This run uses the ASAP7 PDK with modified .lib files. The gates' delay, capacitance and power values were changed, so the results differ from those of the original ASAP7. The other PDK files (.lef, .gds, wire RC) are unchanged.

--- src/rtl/stage_pipe_ctrl.sv ---
// stage_pipe_ctrl: valid/ready sequencer for the packet-header field register
// chain. Tracks occupancy of a NUM_STAGES-deep elastic pipeline, drives one load
// enable per stage (bubbles collapse), propagates downstream backpressure to the
// parser, and supports graceful drain (flush) and immediate discard (abort).
// Optional statistics counters are built only when STAGE_PIPE_STATS_EN is
// defined; otherwise pkt_cnt/drop_cnt are tied to zero.
//
// Handshake: a transfer happens on a rising edge where valid and ready are both
// high. in_valid may not depend on in_ready. in_ready depends combinationally on
// out_ready, flush and abort. out_valid is a pure register output.
module stage_pipe_ctrl #(
  parameter int NUM_STAGES = 4,
  parameter int CNT_WIDTH  = 16
) (
  input  logic                  clk,
  input  logic                  rst,
  input  logic                  in_valid,
  output logic                  in_ready,
  output logic                  out_valid,
  input  logic                  out_ready,
  input  logic                  flush,
  input  logic                  abort,
  output logic [NUM_STAGES-1:0] stage_en,
  output logic [NUM_STAGES-1:0] stage_valid,
  output logic                  busy,
  output logic                  drain_done,
  output logic [CNT_WIDTH-1:0]  pkt_cnt,
  output logic [CNT_WIDTH-1:0]  drop_cnt,
  output logic [1:0]            dbg_state
);

  typedef enum logic [1:0] {
    ST_IDLE  = 2'd0,
    ST_RUN   = 2'd1,
    ST_DRAIN = 2'd2
  } state_t;

  state_t                state_q;
  logic [NUM_STAGES-1:0] valid_q;
  logic [NUM_STAGES-1:0] valid_d;
  logic [NUM_STAGES-1:0] en_w;
  logic                  drain_done_q;
  logic                  accept;

  // Load-enable chain: a stage may load if it is empty or its successor loads.
  always_comb begin
    logic carry;
    en_w  = '0;
    carry = out_ready;
    for (int i = NUM_STAGES - 1; i >= 0; i--) begin
      carry   = ~valid_q[i] | carry;
      en_w[i] = carry;
    end
  end

  // Flush also blocks acceptance in its own cycle so nothing new enters a drain.
  assign in_ready = en_w[0] & ((state_q == ST_IDLE) | (state_q == ST_RUN)) & ~abort & ~flush;
  assign accept   = in_valid & in_ready;

  // Next occupancy: enabled stages take their predecessor's valid bit.
  always_comb begin
    valid_d    = valid_q;
    valid_d[0] = en_w[0] ? accept : valid_q[0];
    for (int i = 1; i < NUM_STAGES; i++) begin
      if (en_w[i]) valid_d[i] = valid_q[i-1];
    end
  end

  // Control FSM with occupancy and the registered drain_done pulse.
  always_ff @(posedge clk) begin
    if (rst) begin
      state_q      <= ST_IDLE;
      valid_q      <= '0;
      drain_done_q <= 1'b0;
    end else begin
      drain_done_q <= 1'b0;
      if (abort) begin
        valid_q <= '0;
        state_q <= ST_IDLE;
      end else begin
        valid_q <= valid_d;
        case (state_q)
          ST_DRAIN: begin
            // flush is ignored here; only emptiness ends the drain
            if (valid_d == '0) begin
              drain_done_q <= 1'b1;
              state_q      <= ST_IDLE;
            end
          end
          default: begin
            if (flush) begin
              if (valid_d == '0) begin
                drain_done_q <= 1'b1;
                state_q      <= ST_IDLE;
              end else begin
                state_q <= ST_DRAIN;
              end
            end else if (valid_d == '0) begin
              state_q <= ST_IDLE;
            end else begin
              state_q <= ST_RUN;
            end
          end
        endcase
      end
    end
  end

  assign stage_en    = en_w;
  assign stage_valid = valid_q;
  assign out_valid   = valid_q[NUM_STAGES-1];
  assign busy        = (|valid_q) | (state_q != ST_IDLE);
  assign drain_done  = drain_done_q;
  assign dbg_state   = state_q;

`ifdef STAGE_PIPE_STATS_EN
  localparam logic [CNT_WIDTH-1:0] CNT_ONE  = 1;
  localparam logic [CNT_WIDTH:0]   WIDE_ONE = 1;

  logic                 xfer;
  logic [CNT_WIDTH-1:0] pkt_q;
  logic [CNT_WIDTH-1:0] drop_q;
  logic [CNT_WIDTH:0]   drop_n;
  logic [CNT_WIDTH:0]   drop_sum;

  assign xfer = valid_q[NUM_STAGES-1] & out_ready;

  // Entries lost to an abort: every occupied stage except one leaving via output.
  always_comb begin
    drop_n = '0;
    for (int i = 0; i < NUM_STAGES; i++) begin
      if (valid_q[i]) drop_n = drop_n + WIDE_ONE;
    end
    if (xfer) drop_n = drop_n - WIDE_ONE;
    drop_sum = {1'b0, drop_q} + drop_n;
  end

  // Saturating statistics counters.
  always_ff @(posedge clk) begin
    if (rst) begin
      pkt_q  <= '0;
      drop_q <= '0;
    end else begin
      if (xfer && (pkt_q != '1)) pkt_q <= pkt_q + CNT_ONE;
      if (abort) drop_q <= drop_sum[CNT_WIDTH] ? '1 : drop_sum[CNT_WIDTH-1:0];
    end
  end

  assign pkt_cnt  = pkt_q;
  assign drop_cnt = drop_q;
`else
  assign pkt_cnt  = {CNT_WIDTH{1'b0}};
  assign drop_cnt = {CNT_WIDTH{1'b0}};
`endif

endmodule
--- config.mk ---
export PLATFORM = asap7
export DESIGN_NAME = stage_pipe_ctrl
export DESIGN_NICKNAME = d
export VERILOG_FILES = /design/src/rtl/stage_pipe_ctrl.sv
export SDC_FILE = /design/constraint.sdc
export NUM_CORES = 1
export LEC_CHECK = 0
export BUFFER_PORTS_ARGS = -buffer_cell BUFx2_ASAP7_75t_R
export CAP_MARGIN = 20
export CORE_UTILIZATION = 41
export CORNER = TC
export CTS_BUF_LIST = BUFx4_ASAP7_75t_R
export DETAILED_ROUTE_END_ITERATION = 8
export PLACE_DENSITY = 0.89
export SLEW_MARGIN = 15
export SYNTH_ARGS = -nofsm -noshare
export SYNTH_HDL_FRONTEND = slang
export SYNTH_SLANG_ARGS = --single-unit
export TC_NLDM_LIB_FILES = /design/modified/asap7sc7p5t_AO_RVT_TT_nldm_211120.lib /design/modified/asap7sc7p5t_INVBUF_RVT_TT_nldm_220122.lib /design/modified/asap7sc7p5t_OA_RVT_TT_nldm_211120.lib /design/modified/asap7sc7p5t_SIMPLE_RVT_TT_nldm_211120.lib /design/modified/asap7sc7p5t_SEQ_RVT_TT_nldm_220123.lib
--- constraint.sdc ---
# times in ps, capacitances in fF
create_clock -name clk -period 284 [get_ports clk]
set_input_delay 14.2 -clock clk [delete_from_list [all_inputs] [get_ports clk]]
set_output_delay 14.2 -clock clk [all_outputs]
set_load 5 [all_outputs]
--- asap7_excerpts/config.mk ---
# Excerpt of asap7/config.mk
# A value set with ?= is a default, which the design's own settings replace.
export DONT_USE_CELLS          = *x1p*_ASAP7* *xp*_ASAP7*
export DONT_USE_CELLS          += SDF* ICG*
export IO_PLACER_H             ?= M4
export IO_PLACER_V             ?= M5
export PLACE_DENSITY ?= 0.60
export MIN_ROUTING_LAYER       ?= M2
export MIN_CLK_ROUTING_LAYER   ?= M4
export MAX_ROUTING_LAYER       ?= M7
--- asap7_excerpts/tech.lef ---
# Excerpt of asap7/lef/asap7_tech_1x_201209.lef
LAYER M2
  TYPE ROUTING ;
  DIRECTION HORIZONTAL ;
  WIDTH 0.018 ;
  PITCH 0.045 0.036 ;
END M2
LAYER M3
  TYPE ROUTING ;
  DIRECTION VERTICAL ;
  PITCH 0.036 ;
  WIDTH 0.018 ;
END M3
LAYER M4
  TYPE ROUTING ;
  DIRECTION HORIZONTAL ;
  PITCH 0.048 ;
  WIDTH 0.024 ;
END M4
LAYER M5
  TYPE ROUTING ;
  DIRECTION VERTICAL ;
  PITCH 0.048 ;
  WIDTH 0.024 ;
END M5
LAYER M6
  TYPE ROUTING ;
  DIRECTION HORIZONTAL ;
  PITCH 0.064 ;
  WIDTH 0.032 ;
END M6
LAYER M7
  TYPE ROUTING ;
  DIRECTION VERTICAL ;
  PITCH 0.064 ;
  WIDTH 0.032 ;
  TYPE ROUTING ;
  DIRECTION VERTICAL ;
END M7
# Excerpt of asap7/lef/asap7sc7p5t_28_R_1x_220121a.lef
SITE asap7sc7p5t
  CLASS CORE ;
  SIZE 0.054 BY 0.270 ;
END asap7sc7p5t
--- asap7_excerpts/setRC.tcl ---
# Excerpt of asap7/setRC.tcl
# Resistance in kohm and capacitance in fF, per um of wire. Final timing uses extracted values instead.
set_layer_rc -layer M2 -resistance 4.62311E-02 -capacitance 1.84542E-01
set_layer_rc -layer M3 -resistance 3.63251E-02 -capacitance 1.53955E-01
set_layer_rc -layer M4 -resistance 2.03083E-02 -capacitance 1.89434E-01
set_layer_rc -layer M5 -resistance 1.93005E-02 -capacitance 1.71593E-01
set_layer_rc -layer M6 -resistance 1.18619E-02 -capacitance 1.76146E-01
set_layer_rc -layer M7 -resistance 1.25311E-02 -capacitance 1.47030E-01
set_wire_rc -signal -resistance 3.23151E-02 -capacitance 1.73323E-01
set_wire_rc -clock -resistance 5.13971E-02 -capacitance 1.44549E-01
--- asap7_excerpts/modified/cells.lib ---
/* modified .lib: these are not the original PDK's values */
/* An excerpt, not the whole library; the values are the modified ones that the flow read. It holds,
   for a selection of cell families, the type with the most total area after synthesis (run 1). It
   also covers part of the worst setup path after layout (run 1). Some of that path's arcs have
   their delay table, with only the index points near the path's slews and loads. The other tables
   are samples, cut to their first index points. All files have the units and conditions of the
   first. Everything else is left out. */
/* /design/modified/asap7sc7p5t_AO_RVT_TT_nldm_211120.lib (modified) */
library (asap7sc7p5t_AO_RVT_TT_nldm_211120) {
  delay_model : table_lookup;
  capacitive_load_unit (1,ff);
  leakage_power_unit : "1pW";
  time_unit : "1ps";
  voltage_unit : "1V";
  nom_voltage : 0.7;
  lu_table_template (delay_template_7x7_x1) {
    variable_1 : input_net_transition;
    variable_2 : total_output_net_capacitance;
  }
  cell (AOI21x1_ASAP7_75t_R) {
    area : 0.11664;
    leakage_power () {
      value : 248.84;
    }
    pin (Y) {
      direction : output;
      function : "(!A1 * !B) + (!A2 * !B)";
      max_capacitance : 23.04;
      timing () {
        related_pin : "A1";
        timing_sense : negative_unate;
        timing_type : combinational;
        cell_rise (delay_template_7x7_x1) {
          index_1 ("5, 10");
          index_2 ("0.36, 0.72");
          values ( \
            "7.56607, 8.98102", \
            "8.72096, 10.1225" \
          );
        }
      }
    }
    pin (A1) {
      direction : input;
      capacitance : 0.945642;
    }
    pin (A2) {
      direction : input;
      capacitance : 0.818796;
    }
    pin (B) {
      direction : input;
      capacitance : 0.964215;
    }
  }
}
/* /design/modified/asap7sc7p5t_INVBUF_RVT_TT_nldm_220122.lib (modified) */
library (asap7sc7p5t_INVBUF_RVT_TT_nldm_211120) {
  lu_table_template (delay_template_7x7_x1) {
    variable_1 : input_net_transition;
    variable_2 : total_output_net_capacitance;
  }
  power_lut_template (power_template_7x7_x1) {
    variable_1 : input_transition_time;
    variable_2 : total_output_net_capacitance;
  }
  cell (BUFx2_ASAP7_75t_R) {
    area : 0.0729;
    leakage_power () {
      value : 195.089;
    }
    pin (Y) {
      direction : output;
      function : "A";
      max_capacitance : 92.16;
      timing () {
        related_pin : "A";
        timing_sense : positive_unate;
        timing_type : combinational;
        cell_fall (delay_template_7x7_x1) {
          index_1 ("5, 10");
          index_2 ("2.88, 5.76, 11.52");
          values ( \
            "27.3275, 34.0112, 46.3025", \
            "29.4954, 36.1799, 48.4718" \
          );
        }
      }
      internal_power () {
        related_pin : "A";
        rise_power (power_template_7x7_x1) {
          index_1 ("5, 10");
          index_2 ("1.44, 2.88");
          values ( \
            "0.147724, 0.154788", \
            "0.144626, 0.151104" \
          );
        }
      }
    }
    pin (A) {
      direction : input;
      capacitance : 0.550307;
    }
  }
  cell (INVx1_ASAP7_75t_R) {
    area : 0.04374;
    leakage_power () {
      value : 124.827;
    }
    pin (Y) {
      direction : output;
      function : "!A";
      max_capacitance : 46.08;
      timing () {
        related_pin : "A";
        timing_sense : negative_unate;
        timing_type : combinational;
        cell_rise (delay_template_7x7_x1) {
          index_1 ("5, 10, 20");
          index_2 ("0.72, 1.44");
          values ( \
            "4.69686, 6.69205", \
            "5.91556, 7.89881", \
            "7.88338, 10.3826" \
          );
        }
      }
      internal_power () {
        related_pin : "A";
        rise_power (power_template_7x7_x1) {
          index_1 ("5, 10");
          index_2 ("0.72, 1.44, 2.88");
          values ( \
            "0.158049, 0.162184, 0.164978", \
            "0.151108, 0.155009, 0.156204" \
          );
        }
      }
    }
    pin (A) {
      direction : input;
      capacitance : 0.564134;
    }
  }
}
/* /design/modified/asap7sc7p5t_OA_RVT_TT_nldm_211120.lib (modified) */
library (asap7sc7p5t_OA_RVT_TT_nldm_211120) {
  lu_table_template (delay_template_7x7_x1) {
    variable_1 : input_net_transition;
    variable_2 : total_output_net_capacitance;
  }
  cell (OA211x2_ASAP7_75t_R) {
    area : 0.11664;
    leakage_power () {
      value : 427.804;
    }
    pin (Y) {
      direction : output;
      function : "(A1 * B * C) + (A2 * B * C)";
      max_capacitance : 92.16;
      timing () {
        related_pin : "A1";
        timing_sense : positive_unate;
        timing_type : combinational;
        cell_rise (delay_template_7x7_x1) {
          index_1 ("5, 10, 20");
          index_2 ("1.44, 2.88");
          values ( \
            "27.3517, 31.7045", \
            "28.8166, 33.175", \
            "32.0346, 36.3771" \
          );
        }
      }
    }
    pin (A1) {
      direction : input;
      capacitance : 0.375831;
    }
    pin (A2) {
      direction : input;
      capacitance : 0.398019;
    }
    pin (B) {
      direction : input;
      capacitance : 0.303235;
    }
    pin (C) {
      direction : input;
      capacitance : 0.31143;
    }
  }
}
/* /design/modified/asap7sc7p5t_SIMPLE_RVT_TT_nldm_211120.lib (modified) */
library (asap7sc7p5t_SIMPLE_RVT_TT_nldm_211120) {
  lu_table_template (delay_template_7x7_x1) {
    variable_1 : input_net_transition;
    variable_2 : total_output_net_capacitance;
  }
  cell (AND4x2_ASAP7_75t_R) {
    area : 0.11664;
    pin (Y) {
      direction : output;
      function : "(A * B * C * D)";
      max_capacitance : 92.16;
      timing () {
        related_pin : "D";
        timing_sense : positive_unate;
        timing_type : combinational;
        cell_fall (delay_template_7x7_x1) {
          index_1 ("10, 20");
          index_2 ("1.44, 2.88");
          values ( \
            "23.6333, 27.1521", \
            "28.0189, 31.5351" \
          );
        }
      }
    }
    pin (A) {
      direction : input;
      capacitance : 0.445577;
    }
    pin (B) {
      direction : input;
      capacitance : 0.413366;
    }
    pin (C) {
      direction : input;
      capacitance : 0.411512;
    }
    pin (D) {
      direction : input;
      capacitance : 0.424362;
    }
  }
  cell (AND5x1_ASAP7_75t_R) {
    area : 0.11664;
    leakage_power () {
      value : 139.018;
    }
    pin (Y) {
      direction : output;
      function : "(A * B * C * D * E)";
      max_capacitance : 368.64;
    }
    pin (A) {
      direction : input;
      capacitance : 0.38659;
    }
    pin (B) {
      direction : input;
      capacitance : 0.350747;
    }
    pin (C) {
      direction : input;
      capacitance : 0.35005;
    }
    pin (D) {
      direction : input;
      capacitance : 0.35113;
    }
    pin (E) {
      direction : input;
      capacitance : 0.378768;
    }
  }
  cell (NAND2x1_ASAP7_75t_R) {
    area : 0.08748;
    leakage_power () {
      value : 185.208;
    }
    pin (Y) {
      direction : output;
      function : "(!A) + (!B)";
      max_capacitance : 46.08;
      timing () {
        related_pin : "A";
        timing_sense : negative_unate;
        timing_type : combinational;
        cell_rise (delay_template_7x7_x1) {
          index_1 ("5, 10");
          index_2 ("0.72, 1.44");
          values ( \
            "8.30168, 10.673", \
            "9.674, 12.1232" \
          );
        }
      }
    }
    pin (A) {
      direction : input;
      capacitance : 0.92087;
    }
    pin (B) {
      direction : input;
      capacitance : 0.921008;
    }
  }
  cell (NOR2x1_ASAP7_75t_R) {
    area : 0.08748;
    leakage_power () {
      value : 106.682;
    }
    pin (Y) {
      direction : output;
      function : "(!A * !B)";
      max_capacitance : 46.08;
      timing () {
        related_pin : "A";
        timing_sense : negative_unate;
        timing_type : combinational;
        cell_rise (delay_template_7x7_x1) {
          index_1 ("5, 10");
          index_2 ("0.72, 1.44, 2.88");
          values ( \
            "10.8255, 14.098, 20.545", \
            "12.5793, 15.8777, 22.3581" \
          );
        }
      }
    }
    pin (A) {
      direction : input;
      capacitance : 0.961306;
    }
    pin (B) {
      direction : input;
      capacitance : 0.976493;
    }
  }
  cell (OR2x2_ASAP7_75t_R) {
    area : 0.08748;
    leakage_power () {
      value : 336.417;
    }
    pin (Y) {
      direction : output;
      function : "(A) + (B)";
      max_capacitance : 92.16;
      timing () {
        related_pin : "B";
        timing_sense : positive_unate;
        timing_type : combinational;
        cell_fall (delay_template_7x7_x1) {
          index_1 ("20, 40, 80");
          index_2 ("1.44, 2.88, 5.76");
          values ( \
            "29.2342, 32.8983, 38.9965", \
            "35.5947, 39.3138, 45.443", \
            "44.5709, 48.456, 54.7788" \
          );
        }
      }
    }
    pin (A) {
      direction : input;
      capacitance : 0.50165;
    }
    pin (B) {
      direction : input;
      capacitance : 0.515556;
    }
  }
  cell (OR4x1_ASAP7_75t_R) {
    area : 0.10206;
    pin (Y) {
      direction : output;
      function : "(A) + (B) + (C) + (D)";
      max_capacitance : 46.08;
      timing () {
        related_pin : "A";
        timing_sense : positive_unate;
        timing_type : combinational;
        cell_fall (delay_template_7x7_x1) {
          index_1 ("20, 40, 80");
          index_2 ("1.44, 2.88");
          values ( \
            "41.68, 48.7253", \
            "47.783, 54.7732", \
            "57.2498, 64.7101" \
          );
        }
      }
    }
    pin (A) {
      direction : input;
      capacitance : 0.590213;
    }
    pin (B) {
      direction : input;
      capacitance : 0.546336;
    }
    pin (C) {
      direction : input;
      capacitance : 0.542299;
    }
    pin (D) {
      direction : input;
      capacitance : 0.56156;
    }
  }
  cell (TIELOx1_ASAP7_75t_R) {
    area : 0.04374;
    leakage_power () {
      value : 3.16218;
    }
    pin (L) {
      direction : output;
      function : "0";
    }
  }
}
/* /design/modified/asap7sc7p5t_SEQ_RVT_TT_nldm_220123.lib (modified) */
library (asap7sc7p5t_SEQ_RVT_TT_nldm_220123) {
  lu_table_template (delay_template_7x7) {
    variable_1 : input_net_transition;
    variable_2 : total_output_net_capacitance;
  }
  power_lut_template (passive_power_template_7x1) {
    variable_1 : input_transition_time;
  }
  cell (DFFHQNx1_ASAP7_75t_R) {
    area : 0.2916;
    leakage_power () {
      value : 344.606;
    }
    pin (QN) {
      direction : output;
      function : "IQN";
      max_capacitance : 46.08;
      timing () {
        related_pin : "CLK";
        timing_sense : non_unate;
        timing_type : rising_edge;
        cell_fall (delay_template_7x7) {
          index_1 ("10, 20, 40");
          index_2 ("2.88, 5.76");
          values ( \
            "55.2216, 66.5299", \
            "58.1984, 69.5095", \
            "63.3197, 74.6327" \
          );
        }
      }
    }
    pin (CLK) {
      direction : input;
      capacitance : 0.365547;
      internal_power () {
        when : "(!D * !QN)";
        fall_power (passive_power_template_7x1) {
          index_1 ("5, 10");
          values ( \
            "0.625482, 0.621741" \
          );
        }
      }
    }
    pin (D) {
      direction : input;
      capacitance : 0.430293;
    }
    ff (IQN,IQNN) {
      clocked_on : "CLK";
      next_state : "!D";
    }
  }
}
# results with the modified .lib
Cells and area after synthesis (run 1), for the excerpt's cell types
{"lib_cell": "BUFx2", "n": 34, "area_um2": 2.479}
{"lib_cell": "DFFHQNx1", "n": 7, "area_um2": 2.041}
{"lib_cell": "INVx1", "n": 11, "area_um2": 0.481}
{"lib_cell": "AOI21x1", "n": 3, "area_um2": 0.350}
{"lib_cell": "OR2x2", "n": 3, "area_um2": 0.262}
{"lib_cell": "AND5x1", "n": 2, "area_um2": 0.233}
{"lib_cell": "OA211x2", "n": 2, "area_um2": 0.233}
{"lib_cell": "OR4x1", "n": 2, "area_um2": 0.204}
{"lib_cell": "NOR2x1", "n": 2, "area_um2": 0.175}
{"lib_cell": "AND4x2", "n": 1, "area_um2": 0.117}
{"lib_cell": "NAND2x1", "n": 1, "area_um2": 0.087}
{"lib_cell": "TIELOx1", "n": 1, "area_um2": 0.044}
{"lib_cell": "other types (6)", "n": 10, "area_um2": 1.094}
{"lib_cell": "all cells", "n": 79, "area_um2": 7.800}

Cell delays on the worst setup path of the routed design (run 1)
With extracted wires. A load is pins plus wire; the timer also models wire resistance, so a delay can differ from the table's value at that load.
{"block": "layout_path_start", "path_kind": "reg-to-output", "launch_clock_arrival_ps": 58.3}
{"lib_cell": "DFFHQNx1", "pins": "CLK to QN", "edge_in_out": "rise to fall", "wire_delay_in_ps": 0.0, "input_slew_ps": 14.1, "load_cap_fF": 3.56, "cell_delay_ps": 59.0, "out_arrival_ps": 117.3}
{"lib_cell": "OR4x1", "pins": "A to Y", "edge_in_out": "fall to fall", "wire_delay_in_ps": 0.3, "input_slew_ps": 36.8, "load_cap_fF": 2.09, "cell_delay_ps": 49.9, "out_arrival_ps": 167.5}
{"lib_cell": "OR2x2", "pins": "B to Y", "edge_in_out": "fall to fall", "wire_delay_in_ps": 0.1, "input_slew_ps": 25.9, "load_cap_fF": 2.16, "cell_delay_ps": 32.9, "out_arrival_ps": 200.5}
{"lib_cell": "AND4x2", "pins": "D to Y", "edge_in_out": "fall to fall", "wire_delay_in_ps": 0.2, "input_slew_ps": 15.1, "load_cap_fF": 0.60, "cell_delay_ps": 23.8, "out_arrival_ps": 224.5}
{"lib_cell": "BUFx2", "pins": "A to Y", "edge_in_out": "fall to fall", "wire_delay_in_ps": 0.0, "input_slew_ps": 7.9, "load_cap_fF": 5.21, "cell_delay_ps": 33.7, "out_arrival_ps": 258.2}
{"block": "layout_path_end", "t_arrival_ps": 258.7, "required_ps": 269.8, "setup_slack_ps": 11.1}

# results with the modified .lib
==> results of run 1 <==
==> synthesized netlist by cell type <==
master     n
BUFx2     34
INVx1     11
DFFHQNx1   7
AOI21x1    3
BUFx6f     3
OR2x2      3
AND5x1     2
NOR2x1     2
OA211x2    2
OA21x2     2
OR3x1      2
OR4x1      2
AND2x2     1
AND4x1     1
AND4x2     1
AO21x1     1
NAND2x1    1
TIELOx1    1
==> final timing paths <==
kind                       start             end  slack (ps)  cells past startpoint
hold reg to reg   stage_valid[0]  stage_valid[1]          52                      1
setup reg to reg  stage_valid[3]  stage_valid[0]          99                      4
hold / removal             abort  stage_valid[1]           2                      3
setup / recovery  stage_valid[3]        in_ready          11                      4
==> worst max-delay path, cell delays in order, from the launching register on <==
cell and delay [ps]:
DFFHQNx1 59, OR4x1 50, OR2x2 33, AND4x2 24, BUFx2 34
==> logic make-up after synthesis <==
kind of cell    synth area share, %
compound gates                 11.2
buf+inv                        43.6
flops                          26.2
other cells                   0.561
simple gates                   18.5
==> layer usage <==
metal	track usage [%]	vias to the layer above	share of wire (%)
M7	0	-	0
M2	8.49	257	35
M3	8.22	59	38
M1	-	227	-
M6	0	0	0
M5	3.23	0	8.2
M4	5.51	23	18
==> sequential cells by signal, indices dropped and copies added (netlist names) <==
register     cells
stage_valid      4
dbg_state        2
drain_done       1
==> stage by stage <==
step	hold slack, ps	setup WS (ps)	cell area [sq um]	util, %
2_1_floorplan	26.2	39.2	9.16	-
3_3_place_gp	51.2	76.0	8.50	48.6
3_5_place_dp	51.4	74.3	8.50	48.6
4_1_cts	1.37	10.5	9.35	53.4
5_1_grt	3.78	4.00	9.35	53.4
6_report	1.59	11.1	9.35	53.4
==> cells in the final DEF (no fill, tap or decap), types with 2 or more instances in the layout <==
| master | count |
|---|---|
| AND5x1 | 2 |
| AOI21x1 | 3 |
| BUFx2 | 25 |
| BUFx4 | 4 |
| DFFHQNx1 | 7 |
| INVx1 | 11 |
| NOR2x1 | 2 |
| OA211x2 | 2 |
| OA21x2 | 2 |
| OR2x2 | 3 |
| OR3x1 | 2 |
| OR4x1 | 2 |
| TIELOx1 | 32 |
==> final cells by class <==
| cell class | instances | share of cell area (%) |
|---|---|---|
| Clock buffer | 4 | 4.37 |
| Inverter | 11 | 5.15 |
| Timing Repair Buffer | 25 | 19.5 |
| Tap cell | 30 | 9.36 |
| Tie cell | 32 | 15.0 |
| Multi-Input combinational cell | 23 | 24.8 |
| Sequential cell | 7 | 21.8 |
==> power groups by stage <==
stage          registers (mW)  logic (mW)  clock network, mW
5_1_grt                0.0330      0.0246             0.0324
3_5_place_dp           0.0340      0.0224                  0
2_1_floorplan          0.0340      0.0267                  0
6_report               0.0330      0.0237             0.0305
4_1_cts                0.0330      0.0233             0.0308
3_3_place_gp           0.0340      0.0222                  0
==> flow_summary.ini, run 1 <==
[outcome]
status = finished, final reports clean

[floorplan]
rows = 15
die-area_sq_um = 40.5
dieWidth_um = 6.36
ioPinCount = 52
core_area_sq_um = 17.5
start_util_pct = 44.6
fp.dieH_um = 6.36

[cts]
holdBufCountCts = 6
ctsRootBufferMaster = BUFx4
clock_path_buffers = 2
cts_setup_buffers = 0
cts_resized = 0
cts.clk_slew.worst_paths_ps = 15
cts_tree = done
clock-sinks = 7
h-tree-depth = 1
clock_latency_ps = 59
cts_buffers = 3

[drt]
dr.first_iter.drc_count = 14
first_pass_iters = 2
drc = 0
routed_wirelength_um = 159
wl_m2_um = 55
vias = 566
antenna_left = 0
viasPerCell = 4.29
m3_wirelength_um = 60
wl_per_cell_um = 1.20
dr_wl_m4_um = 29

[pwr]
vdd.ir_drop.worst_v = 0.00198
switchingPower_mw = 0.0291
seqPwrFrac_pct = 37.8
p_clk_share_pct = 35.0
power_mw = 0.0872
power-per-cell-area_nw_per_um2 = 9340
p_leak_nw = 12.8
p_int_mw = 0.0582
combPwrFrac_pct = 27.2
netSwitchingFraction_pct = 33.3

[timing]
final_hold_viol_count = 0
rsz0062_at_grt = false
slew_viol_final = 0
fin_skew_ps = 1.83
relSlewSlack_pct = 87.6
fin_setup_tns_ps = 0
fin_crit_sh_pct = 96.1
max_freq_mhz = 3660
worst_pin_slew_ps = 39.7
post-route-min-period_ps = 273
finalSetupViolations = 0

[grt]
grt_pass1_vias = 600
grt_pass1_wl_um = 251
grt_max_degree = 7
grtUsageTotal_pct = 5.05
grt.overflow.total = 0

[layout]
syn2layout_area_growth_pct = 19.8
num_antenna_cells = 0
stdcell_count = 132
multiInputGateArea_sq_um = 2.32
fillCellCount = 124
fin_nets = 109
register_area_sq_um = 2.04
drive_gt1_share_pct = 37.3

[setup_path]
path_class = flop to output pin
crit_arrival_ps = 259
cp_max_fo = 6
critPathRequiredTime_ps = 270
worst_setup_path_start_kind = flop
end_kind = output pin

[worst_hold_path]
hold_class = input port to flop

[synth]
syn-cell-area_sq_um = 7.80
yosysUniqueCellTypes = 18
synth_seq_cells = 7
postSynthAreaPerCell_sq_um = 0.0987
yosys-top-cells-area = BUFx2, DFFHQNx1, INVx1
seq_area_frac_synth_pct = 26.2
yosys.area.top_type = BUFx2
netlist_instances = 79
synth_top_cell_area_share_pct = 31.8
ys_warn_count = 1

[placement]
placement.io_buffers = 19
dpl.hpwl_um = 133
dp_cells = 122
place_congestion = 0.503

[flow_run]
cap_violations = 0
Power figures use the tool's default switching activity.
==> inputs of run 2 (changes only) <==
--- a/config.mk
+++ b/config.mk
@@ -11,7 +11,7 @@
 export CORNER = TC
 export CTS_BUF_LIST = BUFx4_ASAP7_75t_R
 export DETAILED_ROUTE_END_ITERATION = 8
-export PLACE_DENSITY = 0.89
+export PLACE_DENSITY_LB_ADDON = 0.2
 export SLEW_MARGIN = 15
 export SYNTH_ARGS = -nofsm -noshare
 export SYNTH_HDL_FRONTEND = slang
# results with the modified .lib
==> flow_summary.ini, run 2 (synthesis results as in run 1) <==
[layout]
fin_nets = 109
stdcell_count = 132
fin_util_pct = 53.4
final_cell_mix = TIELOx1, BUFx2, INVx1, DFFHQNx1, BUFx4
mostFrequentLayoutCell = TIELOx1
drive_gt1_share_pct = 37.3
syn2layout_area_growth_pct = 19.8
num_antenna_cells = 0
largest_reg_flops = 4
fin_area_sq_um = 9.35

[setup_path]
critPathRequiredTime_ps = 270
path_class = flop to output pin
cp_max_fo = 5
crit_arrival_ps = 259
critPathSlowestCell = DFFHQNx1
cp-startpoint = stage_valid[2]
end_kind = output pin
crit_path_max_incr_delay_ps = 56
r2r-start = stage_valid[2]
crit_chain = OR4x1 > OR2x2 > AND4x2 > BUFx2
worst_setup_path_start_kind = flop

[grt]
grtUsageTotal_pct = 4.47
grt_max_degree = 7
grt_pass1_vias = 592
grt.overflow.total = 0
grt_pass1_wl_um = 226

[cts]
cts.clk_slew.worst_paths_ps = 15
clock-sinks = 7
clock_latency_ps = 58
cts_buffers = 3
h-tree-depth = 1
cts_tree = done
ctsRootBufferMaster = BUFx4
clock_path_buffers = 2
cts_resized = 0

[timing]
finalSetupViolations = 0
setup_ws_ps = 11.0
slew_viol_final = 0
worst_pin_slew_ps = 38.2
fin_skew_ps = 1.92
fin_crit_sh_pct = 96.1
relSlewSlack_pct = 88.1
fin_setup_tns_ps = 0
rsz0062_at_grt = false
post-route-min-period_ps = 273
max_freq_mhz = 3660
final_hold_viol_count = 0
hold_ws_ps = 2.99

[floorplan]
fp.dieH_um = 6.36
ioPinCount = 52
core_area_sq_um = 17.5
rows = 15
dieWidth_um = 6.36
start_util_pct = 44.6
die-area_sq_um = 40.5

[drt]
antenna_left = 0
viasPerCell = 4.33
dr.first_iter.drc_count = 0
vias = 571
wl_per_cell_um = 1.09
first_pass_iters = 1
drc = 0
routed_wirelength_um = 144

[placement]
place_ws_ps = 74.2
placed_area_sq_um = 8.50
dp_cells = 122
placement.io_buffers = 19
dpl.hpwl_um = 128
place_congestion = 0.485

[pwr]
power_mw = 0.0867
switchingPower_mw = 0.0285
vdd.ir_drop.worst_v = 0.00206
netSwitchingFraction_pct = 32.9
combPwrFrac_pct = 27.2
power-per-cell-area_nw_per_um2 = 9280
p_leak_nw = 12.8
seqPwrFrac_pct = 38.1
p_clk_share_pct = 34.7
p_int_mw = 0.0582

[worst_hold_path]
min_from = abort
hold_class = input port to flop

[outcome]
status = finished, final reports clean

[flow_run]
cap_violations = 0
[run 2: cell counts in the layout (fill, tap and decap cells not counted)]
Identical to the previous run, type by type.
[run 2: final cells by class]
class / count / area, sq um
Multi-Input combinational cell: 23 / 2.32
Tie cell: 32 / 1.40
Fill cell: 119 / 8.15
Clock buffer: 4 / 0.408
Timing Repair Buffer: 25 / 1.82
Sequential cell: 7 / 2.04
Inverter: 11 / 0.481
Tap cell: 30 / 0.875
[run 2: power by group through the flow]
stage | Clock (mW) | Combinational [mW] | Sequential, mW
6_report | 0.0301 | 0.0236 | 0.0330
5_1_grt | 0.0319 | 0.0244 | 0.0330
4_1_cts | 0.0302 | 0.0233 | 0.0330
3_5_place_dp | 0 | 0.0223 | 0.0340
3_3_place_gp | 0 | 0.0223 | 0.0340
2_1_floorplan | 0 | 0.0267 | 0.0340
[run 2: layer usage]
metal | share of wire [%] | wire, um | track usage [%]
M4 | 18 | 26 | 3.67
M7 | 0 | 0 | 0
M3 | 37 | 53 | 6.83
M5 | 8.3 | 12 | 3.34
M2 | 35 | 51 | 8.71
M6 | 0 | 0 | 0
[run 2: repair_timing]
item	in CTS	in global routing
setup buffers	0	0
setup endpoints to repair	0	0
hold buffers	6	0
hold endpoints to repair	3	0
[run 2: path summary, 6_finish.rpt]
path               endpoint  slack [ps]  cells past startpoint
max                in_ready          11                      4
min          stage_valid[1]           3                      3
max reg2reg  stage_valid[0]          99                      4
min reg2reg  stage_valid[1]          53                      1
[run 2: worst max-delay path, delay by kind of cell, from the launching register on]
| family | cells | cell delay, ps |
|---|---|---|
| buffers and inverters | 1 | 34 |
| flip-flops | 1 | 56 |
| AND/OR/NAND/NOR | 3 | 109 |
==> inputs of run 3 (changes only) <==
--- a/config.mk
+++ b/config.mk
@@ -5,7 +5,7 @@
 export SDC_FILE = /design/constraint.sdc
 export NUM_CORES = 1
 export LEC_CHECK = 0
-export BUFFER_PORTS_ARGS = -buffer_cell BUFx2_ASAP7_75t_R
+export BUFFER_PORTS_ARGS = -buffer_cell BUFx4_ASAP7_75t_R
 export CAP_MARGIN = 20
 export CORE_UTILIZATION = 41
 export CORNER = TC
# results with the modified .lib
==> flow_summary.ini, run 3 (synthesis results as in run 1) <==
[outcome]
status = finished, final reports clean

[timing]
rsz0062_at_grt = false
worst_pin_slew_ps = 35.4
post-route-min-period_ps = 272
fin_setup_tns_ps = 0
slew_viol_final = 0
fin_skew_ps = 1.50
max_freq_mhz = 3680
fin_crit_sh_pct = 95.7
relSlewSlack_pct = 88.9
finalSetupViolations = 0
setup_ws_ps = 12.3
final_hold_viol_count = 0
hold_ws_ps = 0.153

[drt]
viasPerCell = 4.19
dr.first_iter.drc_count = 3
routed_wirelength_um = 144
antenna_left = 0
wl_per_cell_um = 1.10
first_pass_iters = 3
drc = 0
vias = 549

[pwr]
netSwitchingFraction_pct = 32.6
p_clk_share_pct = 34.6
seqPwrFrac_pct = 37.9
vdd.ir_drop.worst_v = 0.00206
power-per-cell-area_nw_per_um2 = 8820
p_leak_nw = 15.5
p_int_mw = 0.0588
power_mw = 0.0872
switchingPower_mw = 0.0284
combPwrFrac_pct = 27.6

[layout]
fin_nets = 108
fillCellCount = 121
syn2layout_area_growth_pct = 26.7
num_antenna_cells = 0
largest_reg_flops = 4
drive_gt1_share_pct = 36.6
mostFrequentLayoutCell = TIELOx1
final_cell_mix = TIELOx1, BUFx4, INVx1, DFFHQNx1, BUFx3

[setup_path]
critPathSlowestCell = DFFHQNx1
crit_path_max_incr_delay_ps = 56
worst_setup_path_start_kind = flop
rrSetupSlack_ps = 128
crit_chain = OR4x1 > OR2x2 > AND4x2 > BUFx4
crit_arrival_ps = 257
reg2regPathDepth = 3
path_class = flop to output pin
end_kind = output pin
cp_max_fo = 5
critPathRequiredTime_ps = 270

[cts]
ctsRootBufferMaster = BUFx4
clock-sinks = 7
clock_path_buffers = 2
cts.clk_slew.worst_paths_ps = 15
cts_tree = done
clock_latency_ps = 58
cts_buffers = 3
h-tree-depth = 1

[floorplan]
ioPinCount = 52
die-area_sq_um = 40.5
core_area_sq_um = 17.5
dieWidth_um = 6.36
rows = 15
start_util_pct = 44.6
fp.dieH_um = 6.36

[flow_run]
cap_violations = 0

[placement]
place_ws_ps = 69.3
placement.io_buffers = 19
dpl.hpwl_um = 130
place_congestion = 0.483

[grt]
grt_pass1_vias = 570
grt_pass1_wl_um = 231
grt_max_degree = 7
grt.overflow.total = 0
grtUsageTotal_pct = 4.50

[worst_hold_path]
min_path_cells = 3
hold_class = input port to flop
==> run 3: cell types whose count changed in the layout (fill, tap and decap cells not counted) <==
| cell | change |
|---|---|
| BUFx4 | +19 |
| BUFx3 | +4 |
| BUFx2 | -24 |
==> run 3: power by group through the flow <==
stage | Sequential [mW] | Clock, mW | Combinational [mW]
finish | 0.0330 | 0.0302 | 0.0240
CTS | 0.0330 | 0.0305 | 0.0237
floorplan | 0.0340 | 0 | 0.0267
global placement | 0.0340 | 0 | 0.0235
global route | 0.0330 | 0.0317 | 0.0249
detailed placement | 0.0340 | 0 | 0.0235
==> run 3: final cells by class <==
class | instances | area [sq um] | share of cell area (%)
tie cells | 32 | 1.40 | 14.2
multi-input cells | 23 | 2.32 | 23.5
flip-flops and latches | 7 | 2.04 | 20.6
repair buffers | 24 | 2.36 | 23.9
well taps | 30 | 0.875 | 8.85
inverters | 11 | 0.481 | 4.87
clock buffers | 4 | 0.408 | 4.13
==> run 3: metal layers <==
metal	GRT usage [%]	routed length, um	vias up	share of wire (%)
M6	0	0	0	0
M5	3.34	12	0	8.3
M2	8.98	52	245	36
M7	0	0	-	0
M3	6.98	55	58	38
M4	3.37	24	21	17
M1	-	-	225	-
==> run 3: per-stage QoR <==
step / utilization (%) / cells / instance area, sq um
2_1_floorplan: - / 110 / 9.16
3_3_place_gp: 51.7 / 122 / 9.05
3_5_place_dp: 51.7 / 122 / 9.05
4_1_cts: 54.5 / 127 / 9.54
5_1_grt: 56.5 / 131 / 9.89
6_report: 56.5 / 131 / 9.89
==> run 3: timing repair <==
item / CTS / global route
resized for setup: 0 / 0
setup buffers: 0 / 4
hold buffers: 1 / 0
hold endpoints to repair: 1 / 0
setup endpoints to repair: 0 / 1
==> run 3: path summary, 6_finish.rpt <==
path	startpoint	to
setup / recovery	stage_valid[2]	in_ready
hold / removal	out_ready	stage_valid[2]
hold reg to reg	stage_valid[0]	stage_valid[1]
setup reg to reg	stage_valid[2]	stage_valid[0]
==> run 3: critical path: cells and delay by family (launching register included) <==
family,cells,cell delay [ps]
DFF,1,56
buffers and inverters,1,38
and+or+nand+nor,3,104
